Note: the PDK is modified. The flow below ran on ASAP7 with modified .lib files, in which the cells' delays, pin capacitances and power were randomly rescaled. The results are therefore not those of the original ASAP7. The other PDK files (.lef, .gds, wire RC) are unchanged.

<file path="src/rtl/vehicle_sensor_conditioner.sv">
// vehicle_sensor_conditioner
//   Conditions the raw inductive-loop detector signal for the traffic light
//   controller. It synchronizes and debounces the loop input, stretches demand
//   across short gaps between vehicles, counts arrivals (saturating) and flags
//   a loop that stays occupied too long.
//
// Ports
//   clk           : sole clock, rising edge
//   reset         : synchronous, active-high reset
//   raw_loop      : asynchronous loop detector output (1 = vehicle present)
//   count_clr     : synchronous clear of vehicle_count
//   sensor        : registered demand to the light controller
//   arrival_pulse : one-cycle strobe per accepted arrival
//   vehicle_count : saturating arrival count
//   stuck_fault   : loop occupied for longer than STUCK_CYCLES
module vehicle_sensor_conditioner #(
   parameter int DEBOUNCE_CYCLES = 4,
   parameter int HOLD_CYCLES     = 20,
   parameter int STUCK_CYCLES    = 200,
   parameter int COUNT_WIDTH     = 8
) (
   input  logic                   clk,
   input  logic                   reset,
   input  logic                   raw_loop,
   input  logic                   count_clr,
   output logic                   sensor,
   output logic                   arrival_pulse,
   output logic [COUNT_WIDTH-1:0] vehicle_count,
   output logic                   stuck_fault
);

   // Each timer is wide enough to hold its full parameter value.
   localparam int DB_W   = $clog2(DEBOUNCE_CYCLES + 1);
   localparam int HOLD_W = $clog2(HOLD_CYCLES + 1);
   localparam int OCC_W  = $clog2(STUCK_CYCLES + 1);

   localparam logic [DB_W-1:0]   DB_LAST   = DB_W'(DEBOUNCE_CYCLES - 1);
   localparam logic [HOLD_W-1:0] HOLD_LAST = HOLD_W'(HOLD_CYCLES - 1);
   localparam logic [OCC_W-1:0]  OCC_LAST  = OCC_W'(STUCK_CYCLES - 1);
   localparam logic [COUNT_WIDTH-1:0] COUNT_MAX = '1;

   typedef enum logic [1:0] {
      IDLE     = 2'd0,
      OCCUPIED = 2'd1,
      HOLD     = 2'd2,
      FAULT    = 2'd3
   } state_t;

   state_t state, next_state;

   logic              s1, s2, filt;
   logic [DB_W-1:0]   db_cnt;
   logic [HOLD_W-1:0] hold_cnt;
   logic [OCC_W-1:0]  occ_cnt;
   logic              arrival;

   // Synchronizer and debounce. filt only follows s2 after DEBOUNCE_CYCLES
   // consecutive disagreeing samples; any agreeing sample restarts the count.
   always_ff @(posedge clk) begin
      if (reset) begin
         s1     <= 1'b0;
         s2     <= 1'b0;
         filt   <= 1'b0;
         db_cnt <= '0;
      end else begin
         s1 <= raw_loop;
         s2 <= s1;
         if (s2 == filt) begin
            db_cnt <= '0;
         end else if (db_cnt == DB_LAST) begin
            filt   <= s2;
            db_cnt <= '0;
         end else begin
            db_cnt <= db_cnt + 1'b1;
         end
      end
   end

   // State register
   always_ff @(posedge clk) begin
      if (reset) state <= IDLE;
      else       state <= next_state;
   end

   // Next-state logic; arrival marks every transition into OCCUPIED from a
   // non-fault state.
   always_comb begin
      next_state = state;
      arrival    = 1'b0;
      case (state)
         IDLE: begin
            if (filt) begin
               next_state = OCCUPIED;
               arrival    = 1'b1;
            end
         end
         OCCUPIED: begin
            if (!filt)                   next_state = HOLD;
            else if (occ_cnt == OCC_LAST) next_state = FAULT;
         end
         HOLD: begin
            // A re-arrival wins over the hold timeout.
            if (filt) begin
               next_state = OCCUPIED;
               arrival    = 1'b1;
            end else if (hold_cnt == HOLD_LAST) begin
               next_state = IDLE;
            end
         end
         FAULT: begin
            if (!filt) next_state = IDLE;
         end
         default: next_state = IDLE;
      endcase
   end

   // Timers, counter and outputs. Outputs are registered from next_state so
   // they change on the same edge as the state and never glitch.
   always_ff @(posedge clk) begin
      if (reset) begin
         occ_cnt       <= '0;
         hold_cnt      <= '0;
         vehicle_count <= '0;
         sensor        <= 1'b0;
         stuck_fault   <= 1'b0;
         arrival_pulse <= 1'b0;
      end else begin
         // Both timers restart on entry and count the cycles spent in state.
         if (next_state == OCCUPIED && state != OCCUPIED) occ_cnt <= '0;
         else if (state == OCCUPIED)                      occ_cnt <= occ_cnt + 1'b1;

         if (next_state == HOLD && state != HOLD) hold_cnt <= '0;
         else if (state == HOLD)                  hold_cnt <= hold_cnt + 1'b1;

         // A clear coincident with an arrival leaves that arrival counted.
         if (arrival) begin
            if (count_clr)                       vehicle_count <= COUNT_WIDTH'(1);
            else if (vehicle_count != COUNT_MAX) vehicle_count <= vehicle_count + 1'b1;
         end else if (count_clr) begin
            vehicle_count <= '0;
         end

         sensor        <= (next_state != IDLE);
         stuck_fault   <= (next_state == FAULT);
         arrival_pulse <= arrival;
      end
   end

endmodule

</file>
<file path="config.mk">
export PLATFORM = asap7
export DESIGN_NAME = vehicle_sensor_conditioner
export DESIGN_NICKNAME = d
export VERILOG_FILES = /design/src/rtl/vehicle_sensor_conditioner.sv
export SDC_FILE = /design/constraint.sdc
export NUM_CORES = 1
export LEC_CHECK = 0
export ABC_AREA = 1
export BC_NLDM_LIB_FILES = /design/modified/asap7sc7p5t_AO_RVT_FF_nldm_211120.lib /design/modified/asap7sc7p5t_INVBUF_RVT_FF_nldm_220122.lib /design/modified/asap7sc7p5t_OA_RVT_FF_nldm_211120.lib /design/modified/asap7sc7p5t_SIMPLE_RVT_FF_nldm_211120.lib /design/modified/asap7sc7p5t_SEQ_RVT_FF_nldm_220123.lib
export BUFFER_PORTS_ARGS = -buffer_cell BUFx2_ASAP7_75t_R
export CORE_ASPECT_RATIO = 1.5
export CORE_MARGIN = 1
export CORE_UTILIZATION = 35
export CORNER = BC
export DETAILED_ROUTE_END_ITERATION = 8
export MAX_ROUTING_LAYER = M5
export PLACE_DENSITY = 0.63
export REMOVE_ABC_BUFFERS = 1
export SLEW_MARGIN = 0
export SYNTH_ARGS = -nofsm -noshare
export SYNTH_HDL_FRONTEND = slang
export SYNTH_SLANG_ARGS = --single-unit
</file>
<file path="constraint.sdc">
# times in ps, capacitances in fF
create_clock -name clk -period 370 [get_ports clk]
set_input_delay 55.5 -clock clk [delete_from_list [all_inputs] [get_ports clk]]
set_output_delay 55.5 -clock clk [all_outputs]
set_load 1 [all_outputs]
</file>
<file path="asap7_excerpts/config.mk">
# Excerpt of asap7/config.mk
# The design's config.mk overrides what is set with ?=.
export DONT_USE_CELLS          = *x1p*_ASAP7* *xp*_ASAP7*
export DONT_USE_CELLS          += SDF* ICG*
export MIN_ROUTING_LAYER       ?= M2
export MIN_CLK_ROUTING_LAYER   ?= M4
export MAX_ROUTING_LAYER       ?= M7
</file>
<file path="asap7_excerpts/tech.lef">
# Excerpt of asap7/lef/asap7_tech_1x_201209.lef
LAYER M1
  TYPE ROUTING ;
  DIRECTION VERTICAL ;
  PITCH 0.036 ;
  WIDTH 0.018 ;
END M1
LAYER M2
  TYPE ROUTING ;
  DIRECTION HORIZONTAL ;
  WIDTH 0.018 ;
  PITCH 0.045 0.036 ;
END M2
LAYER M3
  TYPE ROUTING ;
  DIRECTION VERTICAL ;
  PITCH 0.036 ;
  WIDTH 0.018 ;
END M3
LAYER M4
  TYPE ROUTING ;
  DIRECTION HORIZONTAL ;
  PITCH 0.048 ;
  WIDTH 0.024 ;
END M4
LAYER M5
  TYPE ROUTING ;
  DIRECTION VERTICAL ;
  PITCH 0.048 ;
  WIDTH 0.024 ;
END M5
LAYER M6
  TYPE ROUTING ;
  DIRECTION HORIZONTAL ;
  PITCH 0.064 ;
  WIDTH 0.032 ;
END M6
LAYER M7
  TYPE ROUTING ;
  DIRECTION VERTICAL ;
  PITCH 0.064 ;
  WIDTH 0.032 ;
  TYPE ROUTING ;
  DIRECTION VERTICAL ;
END M7
# Excerpt of asap7/lef/asap7sc7p5t_28_R_1x_220121a.lef
SITE asap7sc7p5t
  CLASS CORE ;
  SIZE 0.054 BY 0.270 ;
END asap7sc7p5t
</file>
<file path="asap7_excerpts/setRC.tcl">
# Excerpt of asap7/setRC.tcl
# Resistance in kohm and capacitance in fF, per um of wire. Final timing uses extracted values instead.
set_layer_rc -layer M2 -resistance 4.62311E-02 -capacitance 1.84542E-01
set_layer_rc -layer M3 -resistance 3.63251E-02 -capacitance 1.53955E-01
set_layer_rc -layer M4 -resistance 2.03083E-02 -capacitance 1.89434E-01
set_layer_rc -layer M5 -resistance 1.93005E-02 -capacitance 1.71593E-01
set_layer_rc -layer M6 -resistance 1.18619E-02 -capacitance 1.76146E-01
set_layer_rc -layer M7 -resistance 1.25311E-02 -capacitance 1.47030E-01
set_wire_rc -signal -resistance 3.23151E-02 -capacitance 1.73323E-01
set_wire_rc -clock -resistance 5.13971E-02 -capacitance 1.44549E-01
</file>
<file path="asap7_excerpts/modified/cells.lib">
/* modified .lib: these are not the original PDK's values */
/* An excerpt, not the whole library; the values are the modified ones that the flow read. Cells:
   for some kinds of gate, the type with the most total area after synthesis of the first run. Some
   cells of the worst setup path after synthesis of the first run are included. Delay tables are
   given for some arcs of that path, cut to the rows and columns near its slews and loads. Of an
   arc's conditions, only those that set its delay on the path are kept. The other tables are
   samples, cut to their first index points. Units and nominal conditions, the same in each file,
   are given once. Everything else is left out. */
/* /design/modified/asap7sc7p5t_AO_RVT_FF_nldm_211120.lib (modified) */
library (asap7sc7p5t_AO_RVT_FF_nldm_211120) {
  delay_model : table_lookup;
  capacitive_load_unit (1,ff);
  leakage_power_unit : "1pW";
  time_unit : "1ps";
  voltage_unit : "1V";
  nom_voltage : 0.77;
  lu_table_template (delay_template_7x7_x1) {
    variable_1 : input_net_transition;
    variable_2 : total_output_net_capacitance;
  }
  cell (AO21x1_ASAP7_75t_R) {
    area : 0.08748;
    leakage_power () {
      value : 86.936;
    }
    pin (Y) {
      direction : output;
      function : "(A1 * A2) + (B)";
      max_capacitance : 46.08;
      timing () {
        related_pin : "B";
        timing_sense : positive_unate;
        timing_type : combinational;
        when : "(!A1 * A2)";
        cell_fall (delay_template_7x7_x1) {
          index_1 ("5, 10, 20");
          index_2 ("0.72, 1.44, 2.88");
          values ( \
            "14.0867, 16.1388, 19.7036", \
            "15.1347, 17.1883, 20.7426", \
            "17.0979, 19.172, 22.7477" \
          );
        }
      }
    }
    pin (A1) {
      direction : input;
      capacitance : 0.582808;
      rise_capacitance : 0.582808;
      fall_capacitance : 0.574901;
    }
    pin (A2) {
      direction : input;
      capacitance : 0.596123;
      rise_capacitance : 0.596123;
      fall_capacitance : 0.595961;
    }
    pin (B) {
      direction : input;
      capacitance : 0.596395;
      rise_capacitance : 0.589209;
      fall_capacitance : 0.596395;
    }
  }
}
/* /design/modified/asap7sc7p5t_INVBUF_RVT_FF_nldm_220122.lib (modified) */
library (asap7sc7p5t_INVBUF_RVT_FF_nldm_211120) {
  lu_table_template (delay_template_7x7_x1) {
    variable_1 : input_net_transition;
    variable_2 : total_output_net_capacitance;
  }
  power_lut_template (power_template_7x7_x1) {
    variable_1 : input_transition_time;
    variable_2 : total_output_net_capacitance;
  }
  cell (BUFx6f_ASAP7_75t_R) {
    area : 0.1458;
    leakage_power () {
      value : 273.977;
    }
    pin (Y) {
      direction : output;
      function : "A";
      max_capacitance : 184.32;
      timing () {
        related_pin : "A";
        timing_sense : positive_unate;
        timing_type : combinational;
        cell_rise (delay_template_7x7_x1) {
          index_1 ("5, 10, 20");
          index_2 ("2.88, 5.76");
          values ( \
            "8.4965, 9.78751", \
            "9.69395, 10.9784", \
            "11.6207, 12.9201" \
          );
        }
      }
    }
    pin (A) {
      direction : input;
      capacitance : 1.15985;
      rise_capacitance : 1.15985;
      fall_capacitance : 1.15677;
    }
  }
  cell (INVx1_ASAP7_75t_R) {
    area : 0.04374;
    leakage_power () {
      value : 26.4191;
    }
    pin (Y) {
      direction : output;
      function : "!A";
      max_capacitance : 46.08;
      timing () {
        related_pin : "A";
        timing_sense : negative_unate;
        timing_type : combinational;
        cell_rise (delay_template_7x7_x1) {
          index_1 ("5, 10, 20");
          index_2 ("5.76, 11.52");
          values ( \
            "14.799, 26.8888", \
            "16.1502, 28.2156", \
            "18.9423, 30.9694" \
          );
        }
      }
      internal_power () {
        related_pin : "A";
        rise_power (power_template_7x7_x1) {
          index_1 ("5, 10");
          index_2 ("0.72, 1.44");
          values ( \
            "0.132697, 0.136666", \
            "0.127764, 0.130153" \
          );
        }
      }
    }
    pin (A) {
      direction : input;
      capacitance : 0.676879;
      rise_capacitance : 0.676841;
      fall_capacitance : 0.676879;
    }
  }
  cell (INVx2_ASAP7_75t_R) {
    area : 0.05832;
    pin (Y) {
      direction : output;
      function : "!A";
      max_capacitance : 92.16;
      timing () {
        related_pin : "A";
        timing_sense : negative_unate;
        timing_type : combinational;
        cell_rise (delay_template_7x7_x1) {
          index_1 ("5, 10, 20");
          index_2 ("1.44, 2.88, 5.76");
          values ( \
            "3.91293, 5.4681, 8.56288", \
            "5.02196, 6.82342, 9.86432", \
            "6.60716, 9.01032, 12.6711" \
          );
        }
      }
    }
    pin (A) {
      direction : input;
      capacitance : 1.30725;
      rise_capacitance : 1.3063;
      fall_capacitance : 1.30725;
    }
  }
}
/* /design/modified/asap7sc7p5t_OA_RVT_FF_nldm_211120.lib (modified) */
library (asap7sc7p5t_OA_RVT_FF_nldm_211120) {
  lu_table_template (delay_template_7x7_x1) {
    variable_1 : input_net_transition;
    variable_2 : total_output_net_capacitance;
  }
  cell (OAI21x1_ASAP7_75t_R) {
    area : 0.11664;
    leakage_power () {
      value : 67.7652;
    }
    pin (Y) {
      direction : output;
      function : "(!A1 * !A2) + (!B)";
      max_capacitance : 46.08;
      timing () {
        related_pin : "A1";
        timing_sense : negative_unate;
        timing_type : combinational;
        cell_rise (delay_template_7x7_x1) {
          index_1 ("5, 10");
          index_2 ("0.72, 1.44, 2.88");
          values ( \
            "6.63297, 8.29983, 11.5249", \
            "7.94268, 9.5834, 12.8183" \
          );
        }
      }
    }
    pin (A1) {
      direction : input;
      capacitance : 1.07811;
      rise_capacitance : 1.07811;
      fall_capacitance : 1.06568;
    }
    pin (A2) {
      direction : input;
      capacitance : 0.93866;
      rise_capacitance : 0.937521;
      fall_capacitance : 0.93866;
    }
    pin (B) {
      direction : input;
      capacitance : 1.19963;
      rise_capacitance : 1.19909;
      fall_capacitance : 1.19963;
    }
  }
}
/* /design/modified/asap7sc7p5t_SIMPLE_RVT_FF_nldm_211120.lib (modified) */
library (asap7sc7p5t_SIMPLE_RVT_FF_nldm_250407) {
  lu_table_template (delay_template_7x7) {
    variable_1 : input_net_transition;
    variable_2 : total_output_net_capacitance;
  }
  power_lut_template (power_template_7x7) {
    variable_1 : input_transition_time;
    variable_2 : total_output_net_capacitance;
  }
  cell (AND3x1_ASAP7_75t_R) {
    area : 0.08748;
    cell_leakage_power : 41.9135;
    leakage_power () {
      value : 41.9135;
    }
    pin (Y) {
      direction : output;
      function : "(A * B * C)";
      max_capacitance : 46.08;
      timing () {
        related_pin : "A";
        timing_sense : positive_unate;
        timing_type : combinational;
        cell_rise (delay_template_7x7) {
          index_1 ("5, 10, 20");
          index_2 ("0.72, 1.44, 2.88");
          values ( \
            "11.8655, 13.7939, 17.0868", \
            "12.8114, 14.7291, 18.0169", \
            "14.6865, 16.6143, 19.9124" \
          );
        }
      }
    }
    pin (A) {
      direction : input;
      capacitance : 0.601056;
      rise_capacitance : 0.600228;
      fall_capacitance : 0.601056;
    }
    pin (B) {
      direction : input;
      capacitance : 0.563451;
      rise_capacitance : 0.563451;
      fall_capacitance : 0.553174;
    }
    pin (C) {
      direction : input;
      capacitance : 0.593784;
      rise_capacitance : 0.593784;
      fall_capacitance : 0.5828;
    }
  }
  cell (NAND2x1_ASAP7_75t_R) {
    area : 0.08748;
    cell_leakage_power : 86.8971;
    leakage_power () {
      value : 86.8971;
    }
    pin (Y) {
      direction : output;
      function : "(!A) + (!B)";
      max_capacitance : 46.08;
      timing () {
        related_pin : "B";
        timing_sense : negative_unate;
        timing_type : combinational;
        cell_fall (delay_template_7x7) {
          index_1 ("5, 10, 20, 40");
          index_2 ("0.72, 1.44");
          values ( \
            "3.45414, 4.49456", \
            "4.22593, 5.47186", \
            "5.118, 6.7719", \
            "6.12942, 8.34897" \
          );
        }
      }
      internal_power () {
        related_pin : "B";
        rise_power (power_template_7x7) {
          index_1 ("5, 10");
          index_2 ("0.72, 1.44");
          values ( \
            "0.202014, 0.220866", \
            "0.184248, 0.200605" \
          );
        }
      }
    }
    pin (A) {
      direction : input;
      capacitance : 1.06819;
      rise_capacitance : 1.06819;
      fall_capacitance : 1.03486;
    }
    pin (B) {
      direction : input;
      capacitance : 1.06974;
      rise_capacitance : 1.06815;
      fall_capacitance : 1.06974;
    }
  }
  cell (NOR2x1_ASAP7_75t_R) {
    area : 0.08748;
    cell_leakage_power : 36.2396;
    leakage_power () {
      value : 36.2396;
    }
    pin (Y) {
      direction : output;
      function : "(!A * !B)";
      max_capacitance : 46.08;
      timing () {
        related_pin : "A";
        timing_sense : negative_unate;
        timing_type : combinational;
        cell_rise (delay_template_7x7) {
          index_1 ("5, 10, 20");
          index_2 ("0.72, 1.44, 2.88");
          values ( \
            "6.17799, 7.89804, 11.2622", \
            "7.28769, 9.06264, 12.4437", \
            "8.71734, 10.8336, 14.5904" \
          );
        }
      }
    }
    pin (A) {
      direction : input;
      capacitance : 1.43806;
      rise_capacitance : 1.38963;
      fall_capacitance : 1.43806;
    }
    pin (B) {
      direction : input;
      capacitance : 1.45753;
      rise_capacitance : 1.45753;
      fall_capacitance : 1.45494;
    }
  }
  cell (OR4x1_ASAP7_75t_R) {
    area : 0.10206;
    cell_leakage_power : 56.6808;
    leakage_power () {
      value : 56.6808;
    }
    pin (Y) {
      direction : output;
      function : "(A) + (B) + (C) + (D)";
      max_capacitance : 46.08;
      timing () {
        related_pin : "A";
        timing_sense : positive_unate;
        timing_type : combinational;
        cell_rise (delay_template_7x7) {
          index_1 ("5, 10");
          index_2 ("0.72, 1.44");
          values ( \
            "10.4719, 12.634", \
            "11.9681, 14.1329" \
          );
        }
      }
    }
    pin (A) {
      direction : input;
      capacitance : 0.65693;
      rise_capacitance : 0.65693;
      fall_capacitance : 0.65538;
    }
    pin (B) {
      direction : input;
      capacitance : 0.613645;
      rise_capacitance : 0.602144;
      fall_capacitance : 0.613645;
    }
    pin (C) {
      direction : input;
      capacitance : 0.612334;
      rise_capacitance : 0.599666;
      fall_capacitance : 0.612334;
    }
    pin (D) {
      direction : input;
      capacitance : 0.630443;
      rise_capacitance : 0.61667;
      fall_capacitance : 0.630443;
    }
  }
  cell (XOR2x2_ASAP7_75t_R) {
    area : 0.16038;
    cell_leakage_power : 135.639;
    leakage_power () {
      value : 135.639;
    }
    pin (Y) {
      direction : output;
      function : "(A * !B) + (!A * B)";
      max_capacitance : 92.16;
      timing () {
        related_pin : "A";
        timing_sense : non_unate;
        timing_type : combinational;
        cell_rise (delay_template_7x7) {
          index_1 ("5, 10");
          index_2 ("1.44, 2.88, 5.76");
          values ( \
            "16.4296, 18.2684, 21.3985", \
            "17.4733, 19.315, 22.4444" \
          );
        }
      }
    }
    pin (A) {
      direction : input;
      capacitance : 1.20495;
      rise_capacitance : 1.11165;
      fall_capacitance : 1.20495;
    }
    pin (B) {
      direction : input;
      capacitance : 1.30891;
      rise_capacitance : 1.30891;
      fall_capacitance : 1.30099;
    }
  }
}
/* /design/modified/asap7sc7p5t_SEQ_RVT_FF_nldm_220123.lib (modified) */
library (asap7sc7p5t_SEQ_RVT_FF_nldm_220123) {
  lu_table_template (delay_template_7x7) {
    variable_1 : input_net_transition;
    variable_2 : total_output_net_capacitance;
  }
  power_lut_template (passive_power_template_7x1) {
    variable_1 : input_transition_time;
  }
  cell (DFFHQNx1_ASAP7_75t_R) {
    area : 0.2916;
    leakage_power () {
      value : 147.684;
    }
    pin (QN) {
      direction : output;
      function : "IQN";
      max_capacitance : 46.08;
      timing () {
        related_pin : "CLK";
        timing_sense : non_unate;
        timing_type : rising_edge;
        cell_rise (delay_template_7x7) {
          index_1 ("5, 10, 20");
          index_2 ("0.72, 1.44, 2.88");
          values ( \
            "31.7296, 34.861, 39.9809", \
            "33.2081, 36.3021, 41.4279", \
            "35.6182, 38.7515, 43.8705" \
          );
        }
      }
    }
    pin (CLK) {
      direction : input;
      capacitance : 0.53767;
      rise_capacitance : 0.532972;
      fall_capacitance : 0.53767;
      internal_power () {
        when : "(!D * !QN)";
        fall_power (passive_power_template_7x1) {
          index_1 ("5, 10");
          values ( \
            "0.58395, 0.579237" \
          );
        }
      }
    }
    pin (D) {
      direction : input;
      capacitance : 0.639991;
      rise_capacitance : 0.639991;
      fall_capacitance : 0.637834;
    }
    ff (IQN,IQNN) {
      clocked_on : "CLK";
      next_state : "!D";
    }
  }
}
</file>
(results with the modified .lib)
# Cells and area after synthesis of the first run, for the excerpt's cell types
[synth_cells_by_type] cell_type="DFFHQNx1" n=32 total_area_um2=9.331
[synth_cells_by_type] cell_type="NAND2x1" n=36 total_area_um2=3.149
[synth_cells_by_type] cell_type="INVx1" n=44 total_area_um2=1.925
[synth_cells_by_type] cell_type="AO21x1" n=12 total_area_um2=1.050
[synth_cells_by_type] cell_type="AND3x1" n=8 total_area_um2=0.700
[synth_cells_by_type] cell_type="XOR2x2" n=4 total_area_um2=0.642
[synth_cells_by_type] cell_type="NOR2x1" n=6 total_area_um2=0.525
[synth_cells_by_type] cell_type="OAI21x1" n=2 total_area_um2=0.233
[synth_cells_by_type] cell_type="OR4x1" n=2 total_area_um2=0.204
[synth_cells_by_type] cell_type="INVx2" n=3 total_area_um2=0.175
[synth_cells_by_type] cell_type="BUFx6f" n=1 total_area_um2=0.146
[synth_cells_by_type] cell_type="types not in the excerpt (18)" n=48 total_area_um2=6.051
[synth_cells_by_type] cell_type="total" n=198 total_area_um2=24.130

# Cell delays on the worst setup path before layout of the first run
# OpenSTA, ideal clock, no wires.
[synth_launch] kind="input-to-reg" port_arrival_ps=55.5
[synth_path_arcs] cell_type="INVx1" arc="A to Y" edges="fall to rise" input_slew_ps=0.0 fanout=9 load_fF=10.90 arc_delay_ps=24.3 out_arrival_ps=79.8
[synth_path_arcs] cell_type="NAND2x1" arc="A to Y" edges="rise to fall" input_slew_ps=52.8 fanout=1 load_fF=1.31 arc_delay_ps=7.8 out_arrival_ps=87.6
[synth_path_arcs] cell_type="INVx2" arc="A to Y" edges="fall to rise" input_slew_ps=9.8 fanout=5 load_fF=5.59 arc_delay_ps=9.6 out_arrival_ps=97.2
[synth_path_arcs] cell_type="NAND2x1" arc="B to Y" edges="rise to fall" input_slew_ps=14.7 fanout=1 load_fF=0.60 arc_delay_ps=4.4 out_arrival_ps=101.6
[synth_path_arcs] cell_type="AO21x1" arc="B to Y" edges="fall to fall" input_slew_ps=5.4 fanout=1 load_fF=1.17 arc_delay_ps=15.4 out_arrival_ps=117.1
[synth_path_arcs] cell_type="AOI21x1" arc="A1 to Y" edges="fall to rise" input_slew_ps=8.9 fanout=1 load_fF=0.64 arc_delay_ps=7.1 out_arrival_ps=124.2
[synth_capture] arrival_ps=124.2 required_time_ps=356.3 setup_slack_ps=232.1

(results with the modified .lib)
==> results of run 1 <==
==> stage by stage <==
step	total power (uW)	std cells	hold slack, ps	area (um^2)	setup slack [ps]
3_5_place_dp	115	283	32.4	27.0	199
2_1_floorplan	112	195	31.4	23.8	229
4_1_cts	179	290	30.0	27.5	210
6_report	178	290	29.8	27.5	212
5_1_grt	183	290	31.3	27.5	207
3_3_place_gp	115	283	32.2	27.0	200
==> power groups by stage <==
stage                     clock [uW]  combinational (uW)  sequential, uW
after floorplan                    0                3.74             109
after global placement             0                6.20             109
after detailed placement           0                6.27             109
after CTS                       68.2                6.30             105
after global routing            71.6                6.61             105
final                           66.8                6.20             105
==> critical path, stage by stage, from the launching register on <==
cell and delay [ps]:
DFFHQNx1 46, INVx1 16, BUFx2 13
==> metal layers <==
metal	part of all wire, %	wire length [um]	GRT usage [%]
M6	0	0	-
M2	42	135	8.06
M7	0	0	-
M4	4.6	15	1.81
M3	50	161	8.36
M5	3.4	11	1.93
==> sequential cells by signal, indices dropped and copies added (netlist names) <==
signal / flops
hold_cnt: 5
vehicle_count: 8
sensor: 1
state: 2
filt: 1
s2: 1
stuck_fault: 1
db_cnt: 3
occ_cnt: 8
arrival_pulse: 1
s1: 1
==> area by class of cell <==
type / instances / area share [%]
Tap cell: 74 / 7.84
Timing Repair Buffer: 14 / 3.71
Clock buffer: 6 / 1.69
Sequential cell: 32 / 33.9
Clock inverter: 1 / 0.212
Inverter: 50 / 8.53
Multi-Input combinational cell: 113 / 44.1
==> cell usage in the layout (no fill, tap or decap), types with 4 or more instances in the layout <==
cell type   n
AOI21x1     9
AND3x1      8
INVx1      44
DFFHQNx1   32
BUFx2      19
AND2x2      5
AO21x1     12
NAND3x1    15
XOR2x2      4
NAND2x1    36
NOR2x1      6
INVx2       4
==> path summary, 6_finish.rpt <==
path,from,endpoint,cells after the start
hold reg to reg,s1$_SDFF_PP0_,s2$_SDFF_PP0_,1
setup reg to reg,vehicle_count[1]$_SDFFE_PP0P_,vehicle_count[3]$_SDFFE_PP0P_,7
hold / removal,s1$_SDFF_PP0_,s2$_SDFF_PP0_,1
setup / recovery,vehicle_count[0]$_SDFFE_PP0P_,vehicle_count[0],2
==> kinds of logic after synthesis <==
family	synth area share [%]
buf+inv	11.0
flops	38.7
compound gates	10.8
simple gates	36.9
xor+xnor	2.66
==> out/qor.csv, run 1 <==
stage;metric;value;unit
run_status;status;completed;
detailed_routing;drtAntennaViolNets;0;
finish;layout.nets;220;
worst_setup_path;critPathLaunchType;flip-flop;
power_and_ir_drop;p_sw;48.0;uW
power_and_ir_drop;p_leak;0.0164;uW
detailed_routing;drtPass1Iterations;4;
synthesis;ys_top_cells_by_count;INVx1, NAND2x1, DFFHQNx1;
detailed_routing;drt-initial-drc-count;49;
detailed_routing;drcViolationCount;0;
finish;layout-drive-gt1-share;21.3;%
clock_tree;path_clk_slew;17;ps
synthesis;ys_warn_count;1;
power_and_ir_drop;p_sw_share;27.0;%
die;die_h;12.2;um
grt;grt_pass1_wl;562;um
power_and_ir_drop;internal-power;130;uW
detailed_routing;wl;323;um
worst_setup_path;crit_required;315;ps
synthesis;async_reset_ff_share;0;%
synthesis;synth_flop_cell;DFFHQNx1;
grt;grt_max_degree;14;
timing;relSlewSlack;80.5;%
timing;tightest_slew;62.3;ps
finish;utilization;40.8;%
power_and_ir_drop;vdd_drop_max;1.65;mV
synthesis;ys_seq_elements;32;
min_path;min_path_type;flip-flop to flip-flop;
die;ios;15;
finish;syn_to_final_growth;14.1;%
die;coreArea;67.4;um^2
finish;antenna_cells;0;
worst_setup_path;critPathArrivalTime;103;ps
detailed_routing;routed_via_density;4.85;
die;die_w;8.78;um
timing;rsz0062_at_grt;false;
run;cap_violations;0;
timing;post-route-min-period;158;ps
power_and_ir_drop;clkPwrFrac;37.6;%
synthesis;synthCells;198;
timing;fin_crit_sh;42.8;%
synthesis;synth_most_common_cell;INVx1;
die;rows;37;
timing;setup_tns;0;ps
clock_tree;cts-resized-gates;0;
timing;setup_viol;0;
finish;multi_input_comb_area;12.1;um^2
clock_tree;htree_levels;2;
place;place_congestion;0.530;
power_and_ir_drop;combPwrFrac;3.5;%
die;design.die.area;107;um^2
synthesis;synth_top_area_share;38.7;%
clock_tree;postCtsSetupRepairBufs;0;
clock_tree;cts_root_buffer;BUFx2;
synthesis;synthTopCellsByArea;DFFHQNx1, NAND2x1, NAND3x1, INVx1, AO21x1;
grt;overflow;0;
synthesis;yosysSeqAreaShare;38.7;%
power_and_ir_drop;seq_power_share;58.9;%
grt;grt.total_usage;5.37;%
worst_setup_path;r2r_setup_slack;223;ps
timing;max_freq;6310;MHz
clock_tree;clk_path_buf_depth;2;
place;portBuffers;14;
timing;finalHoldViolCount;0;
grt;grt_pass1_vias;1405;
finish;seqCellArea;9.33;um^2
place;hpwl;254;um
synthesis;synth_cell_types;29;
clock_tree;cts_tree;built;
detailed_routing;wl_per_cell;1.11;um
power_and_ir_drop;p_per_area;6460;mW/mm^2
synthesis;synth_area;24.1;um^2
worst_setup_path;cp_max_fo;4;
worst_setup_path;worst-setup-path-type;flip-flop to primary output;
clock_tree;cts_num_sinks;32;
die;start_util;35.8;%
detailed_routing;vias;1406;
worst_setup_path;cp-end-kind;primary output;
clock_tree;clk_latency;27;ps
synthesis;synth_top_area_cell;DFFHQNx1;
finish;final.fill_count;370;
timing;clock_skew;2.69;ps
clock_tree;postCtsHoldBufs;0;
clock_tree;cts_buffers;5;
synthesis;avgSynthCellArea;0.122;um^2
timing;slew_violations;0;
No activity file was read; power rests on OpenSTA's default activity.
==> run 2, diff against run 1 <==
Settings changed: ABC_AREA 1 to 0, PLACE_DENSITY 0.63 to 0.65.
Clock period 370 ps to 135 ps, I/O delays scaled along.
(results with the modified .lib)
==> run 2 against run 1 <==
The flow now finishes with violations (setup timing). Clock skew grew 0.39 ps. Final cell count decreased by 4.1%. Via count up 4.3%. Hold slack got worse by 26 ps. Sequential share of layout area grew 0.60 points. Utilization is 4.1 points higher. Combinational power is 130% higher. Design area is 1.7% lower. Power increased to 2.8 times the previous value. Critical path type is now flip-flop to flip-flop. Die area decreased by 7.8%. Register-to-register slack worse by 230 ps. Sequential power rose to 2.7 times the previous value.
==> out/qor.csv, run 2 <==
stage;metric;value;unit;change
detailed_routing;drtAntennaViolNets;0;;unchanged
synthesis;synth_top_area_share;42.8;%;was 38.7%
grt;grt_pass1_wl;596;um;was 562 um
clock_tree;cts_num_sinks;32;;unchanged
timing;fin_crit_sh;108;%;
die;die_h;11.7;um;was 12.2 um
power_and_ir_drop;p_leak;0.0172;uW;was 0.0164 uW
clock_tree;path_clk_slew;18;ps;was 17 ps
timing;max_freq;6870;MHz;
synthesis;async_reset_ff_share;0;%;unchanged
timing;tightest_slew;33.3;ps;was 62.3 ps
finish;antenna_cells;0;;unchanged
synthesis;synth_cell_types;26;;was 29
clock_tree;cts_root_buffer;BUFx2;;unchanged
die;rows;35;;was 37
detailed_routing;vias;1467;;was 1,406
finish;reg_top3;occ_cnt (8), vehicle_count (8), hold_cnt (5);;unchanged
worst_setup_path;critPathArrivalTime;172;ps;was 103 ps
detailed_routing;wl;345;um;was 323 um
power_and_ir_drop;p_per_area;18500;mW/mm^2;was 6460 mW/mm^2
detailed_routing;routed_via_density;5.28;;was 4.85
detailed_routing;drtPass1Iterations;2;;was 4
timing;clock_skew;3.09;ps;was 2.69 ps
die;design.die.area;98.5;um^2;was 107 um^2
place;place_congestion;0.579;;was 0.530
worst_setup_path;crit_required;161;ps;was 315 ps
synthesis;synth_area;21.8;um^2;was 24.1 um^2
run;cap_violations;0;;unchanged
worst_setup_path;cp_max_fo;3;;was 4
min_path;min_path_type;input pin to flip-flop;;was flip-flop to flip-flop
grt;grt_max_degree;14;;unchanged
die;die_w;8.44;um;was 8.78 um
power_and_ir_drop;combPwrFrac;2.8;%;was 3.5%
power_and_ir_drop;p_sw;133;uW;was 48.0 uW
power_and_ir_drop;seq_power_share;57.4;%;was 58.9%
die;ios;15;;unchanged
place;portBuffers;14;;unchanged
clock_tree;htree_levels;2;;unchanged
finish;layout-drive-gt1-share;39.9;%;was 21.3%
finish;final_common_cell;DFFHQNx1;;was INVx1
grt;grt_pass1_vias;1482;;was 1,405
synthesis;synth_flop_cell;DFFHQNx1;;unchanged
grt;grt.total_usage;6.20;%;was 5.37%
clock_tree;clk_latency;28;ps;was 27 ps
timing;setup_viol;5;;was 0
timing;slew_violations;0;;unchanged
finish;layout.nets;211;;was 220
run_status;violations;setup timing;;
synthesis;yosysSeqAreaShare;42.8;%;was 38.7%
synthesis;synth_top_area_cell;DFFHQNx1;;unchanged
synthesis;synthCells;169;;was 198
finish;syn_to_final_growth;24.1;%;was 14.1%
timing;rsz0062_at_grt;true;;was false
worst_setup_path;critPathLaunchType;flip-flop;;unchanged
power_and_ir_drop;vdd_drop_max;4.27;mV;was 1.65 mV
clock_tree;clk_path_buf_depth;2;;unchanged
clock_tree;cts-resized-gates;0;;unchanged
power_and_ir_drop;clkPwrFrac;39.8;%;was 37.6%
finish;stdcell_count;278;;was 290
detailed_routing;wl_per_cell;1.24;um;was 1.11 um
detailed_routing;drt-initial-drc-count;27;;was 49
clock_tree;cts_buffers;5;;unchanged
timing;setup_ws;-10.6;ps;was 212 ps
power_and_ir_drop;p_sw_share;26.7;%;was 27.0%
finish;layout_common_cells;DFFHQNx1, BUFx3, INVx1;;was INVx1, NAND2x1, DFFHQNx1
grt;overflow;0;;unchanged
place;placedCellCount;267;;was 283
worst_setup_path;worst-setup-path-type;flip-flop to flip-flop;;was flip-flop to primary output
place;hpwl;274;um;was 254 um
synthesis;synthTopCellsByArea;DFFHQNx1, AND3x1, OR3x1, AND2x2, INVx1;;was DFFHQNx1, NAND2x1, NAND3x1, INVx1, AO21x1
synthesis;synth_most_common_cell;DFFHQNx1;;was INVx1
synthesis;avgSynthCellArea;0.129;um^2;was 0.122 um^2
run_status;status;finished, violations left;;was completed
worst_setup_path;r2r_setup_slack;-11;ps;was 223 ps
clock_tree;cts_tree;built;;unchanged
die;coreArea;60.2;um^2;was 67.4 um^2
timing;relSlewSlack;89.6;%;was 80.5%
die;start_util;36.2;%;was 35.8%
timing;post-route-min-period;146;ps;
worst_setup_path;cp-end-kind;flip-flop;;was primary output
synthesis;ys_warn_count;1;;unchanged
detailed_routing;drcViolationCount;0;;unchanged
power_and_ir_drop;internal-power;366;uW;was 130 uW
timing;whs;3.97;ps;was 29.8 ps
timing;finalHoldViolCount;0;;unchanged
synthesis;ys_seq_elements;32;;unchanged
synthesis;ys_top_cells_by_count;DFFHQNx1, INVx1, AND3x1;;was INVx1, NAND2x1, DFFHQNx1
[run 2: power by group through the flow]
| stage | logic (uW) | clock network, uW | registers, uW |
|---|---|---|---|
| floorplan | 7.60 | 0 | 297 |
| global placement | 13.6 | 0 | 297 |
| detailed placement | 13.6 | 0 | 297 |
| CTS | 14.2 | 204 | 287 |
| global route | 15.0 | 214 | 286 |
| finish | 14.1 | 199 | 287 |
[run 2: what timing repair did]
action                     CTS  global route
cloned                       0             0
setup endpoints to repair    8             9
pin swaps                    4             2
hold endpoints to repair     1             0
hold buffers                 1             0
setup buffers                1             1
[run 2: kinds of logic (layout without fill, tap and decap cells)]
group	after synthesis	count (layout)	share of synthesized area, %
compound gates	25	25	13.0
xor+xnor	7	7	5.15
buf+inv	33	72	8.43
flops	32	32	42.8
simple gates	72	72	30.6
[run 2: critical path, stage by stage, from the launching register on]
cell	delay, ps
DFFHQNx1	36
OR5x1	38
OR4x2	38
OR3x1	23
AND3x2	9
[run 2: metrics by stage]
step	instance area (um^2)	util [%]	setup WS [ps]	setup TNS (ps)	total power [uW]
floorplan	20.9	-	-30.0	-172	305
global placement	26.2	43.5	-9.40	-37.3	311
detailed placement	26.2	43.5	-10.8	-38.0	311
CTS	27.0	44.8	-10.5	-32.6	505
global route	27.0	44.9	-11.5	-37.6	515
finish	27.0	44.9	-10.6	-22.4	500
[run 2: final timing paths]
path | depth (start not counted) | to | from
worst max-delay path | 4 | vehicle_count[6]$_SDFFE_PP0P_ | vehicle_count[4]$_SDFFE_PP0P_
worst min-delay path | 2 | s2$_SDFF_PP0_ | reset
worst max register to register | 4 | vehicle_count[6]$_SDFFE_PP0P_ | vehicle_count[4]$_SDFFE_PP0P_
worst min register to register | 1 | s2$_SDFF_PP0_ | s1$_SDFF_PP0_
[run 2: layout make-up]
| type | count | area (um^2) |
|---|---|---|
| Clock inverter | 2 | 0.117 |
| Multi-Input combinational cell | 104 | 10.6 |
| Inverter | 22 | 0.962 |
| Fill cell | 333 | 33.2 |
| Tap cell | 70 | 2.04 |
| Clock buffer | 6 | 0.510 |
| Sequential cell | 32 | 9.33 |
| Timing Repair Buffer | 42 | 3.46 |
[run 2: routing by layer]
layer	global-route usage (%)	wire (um)
M3	11.0	195
M6	-	0
M2	8.10	118
M5	2.63	16
M7	-	0
M4	1.13	15
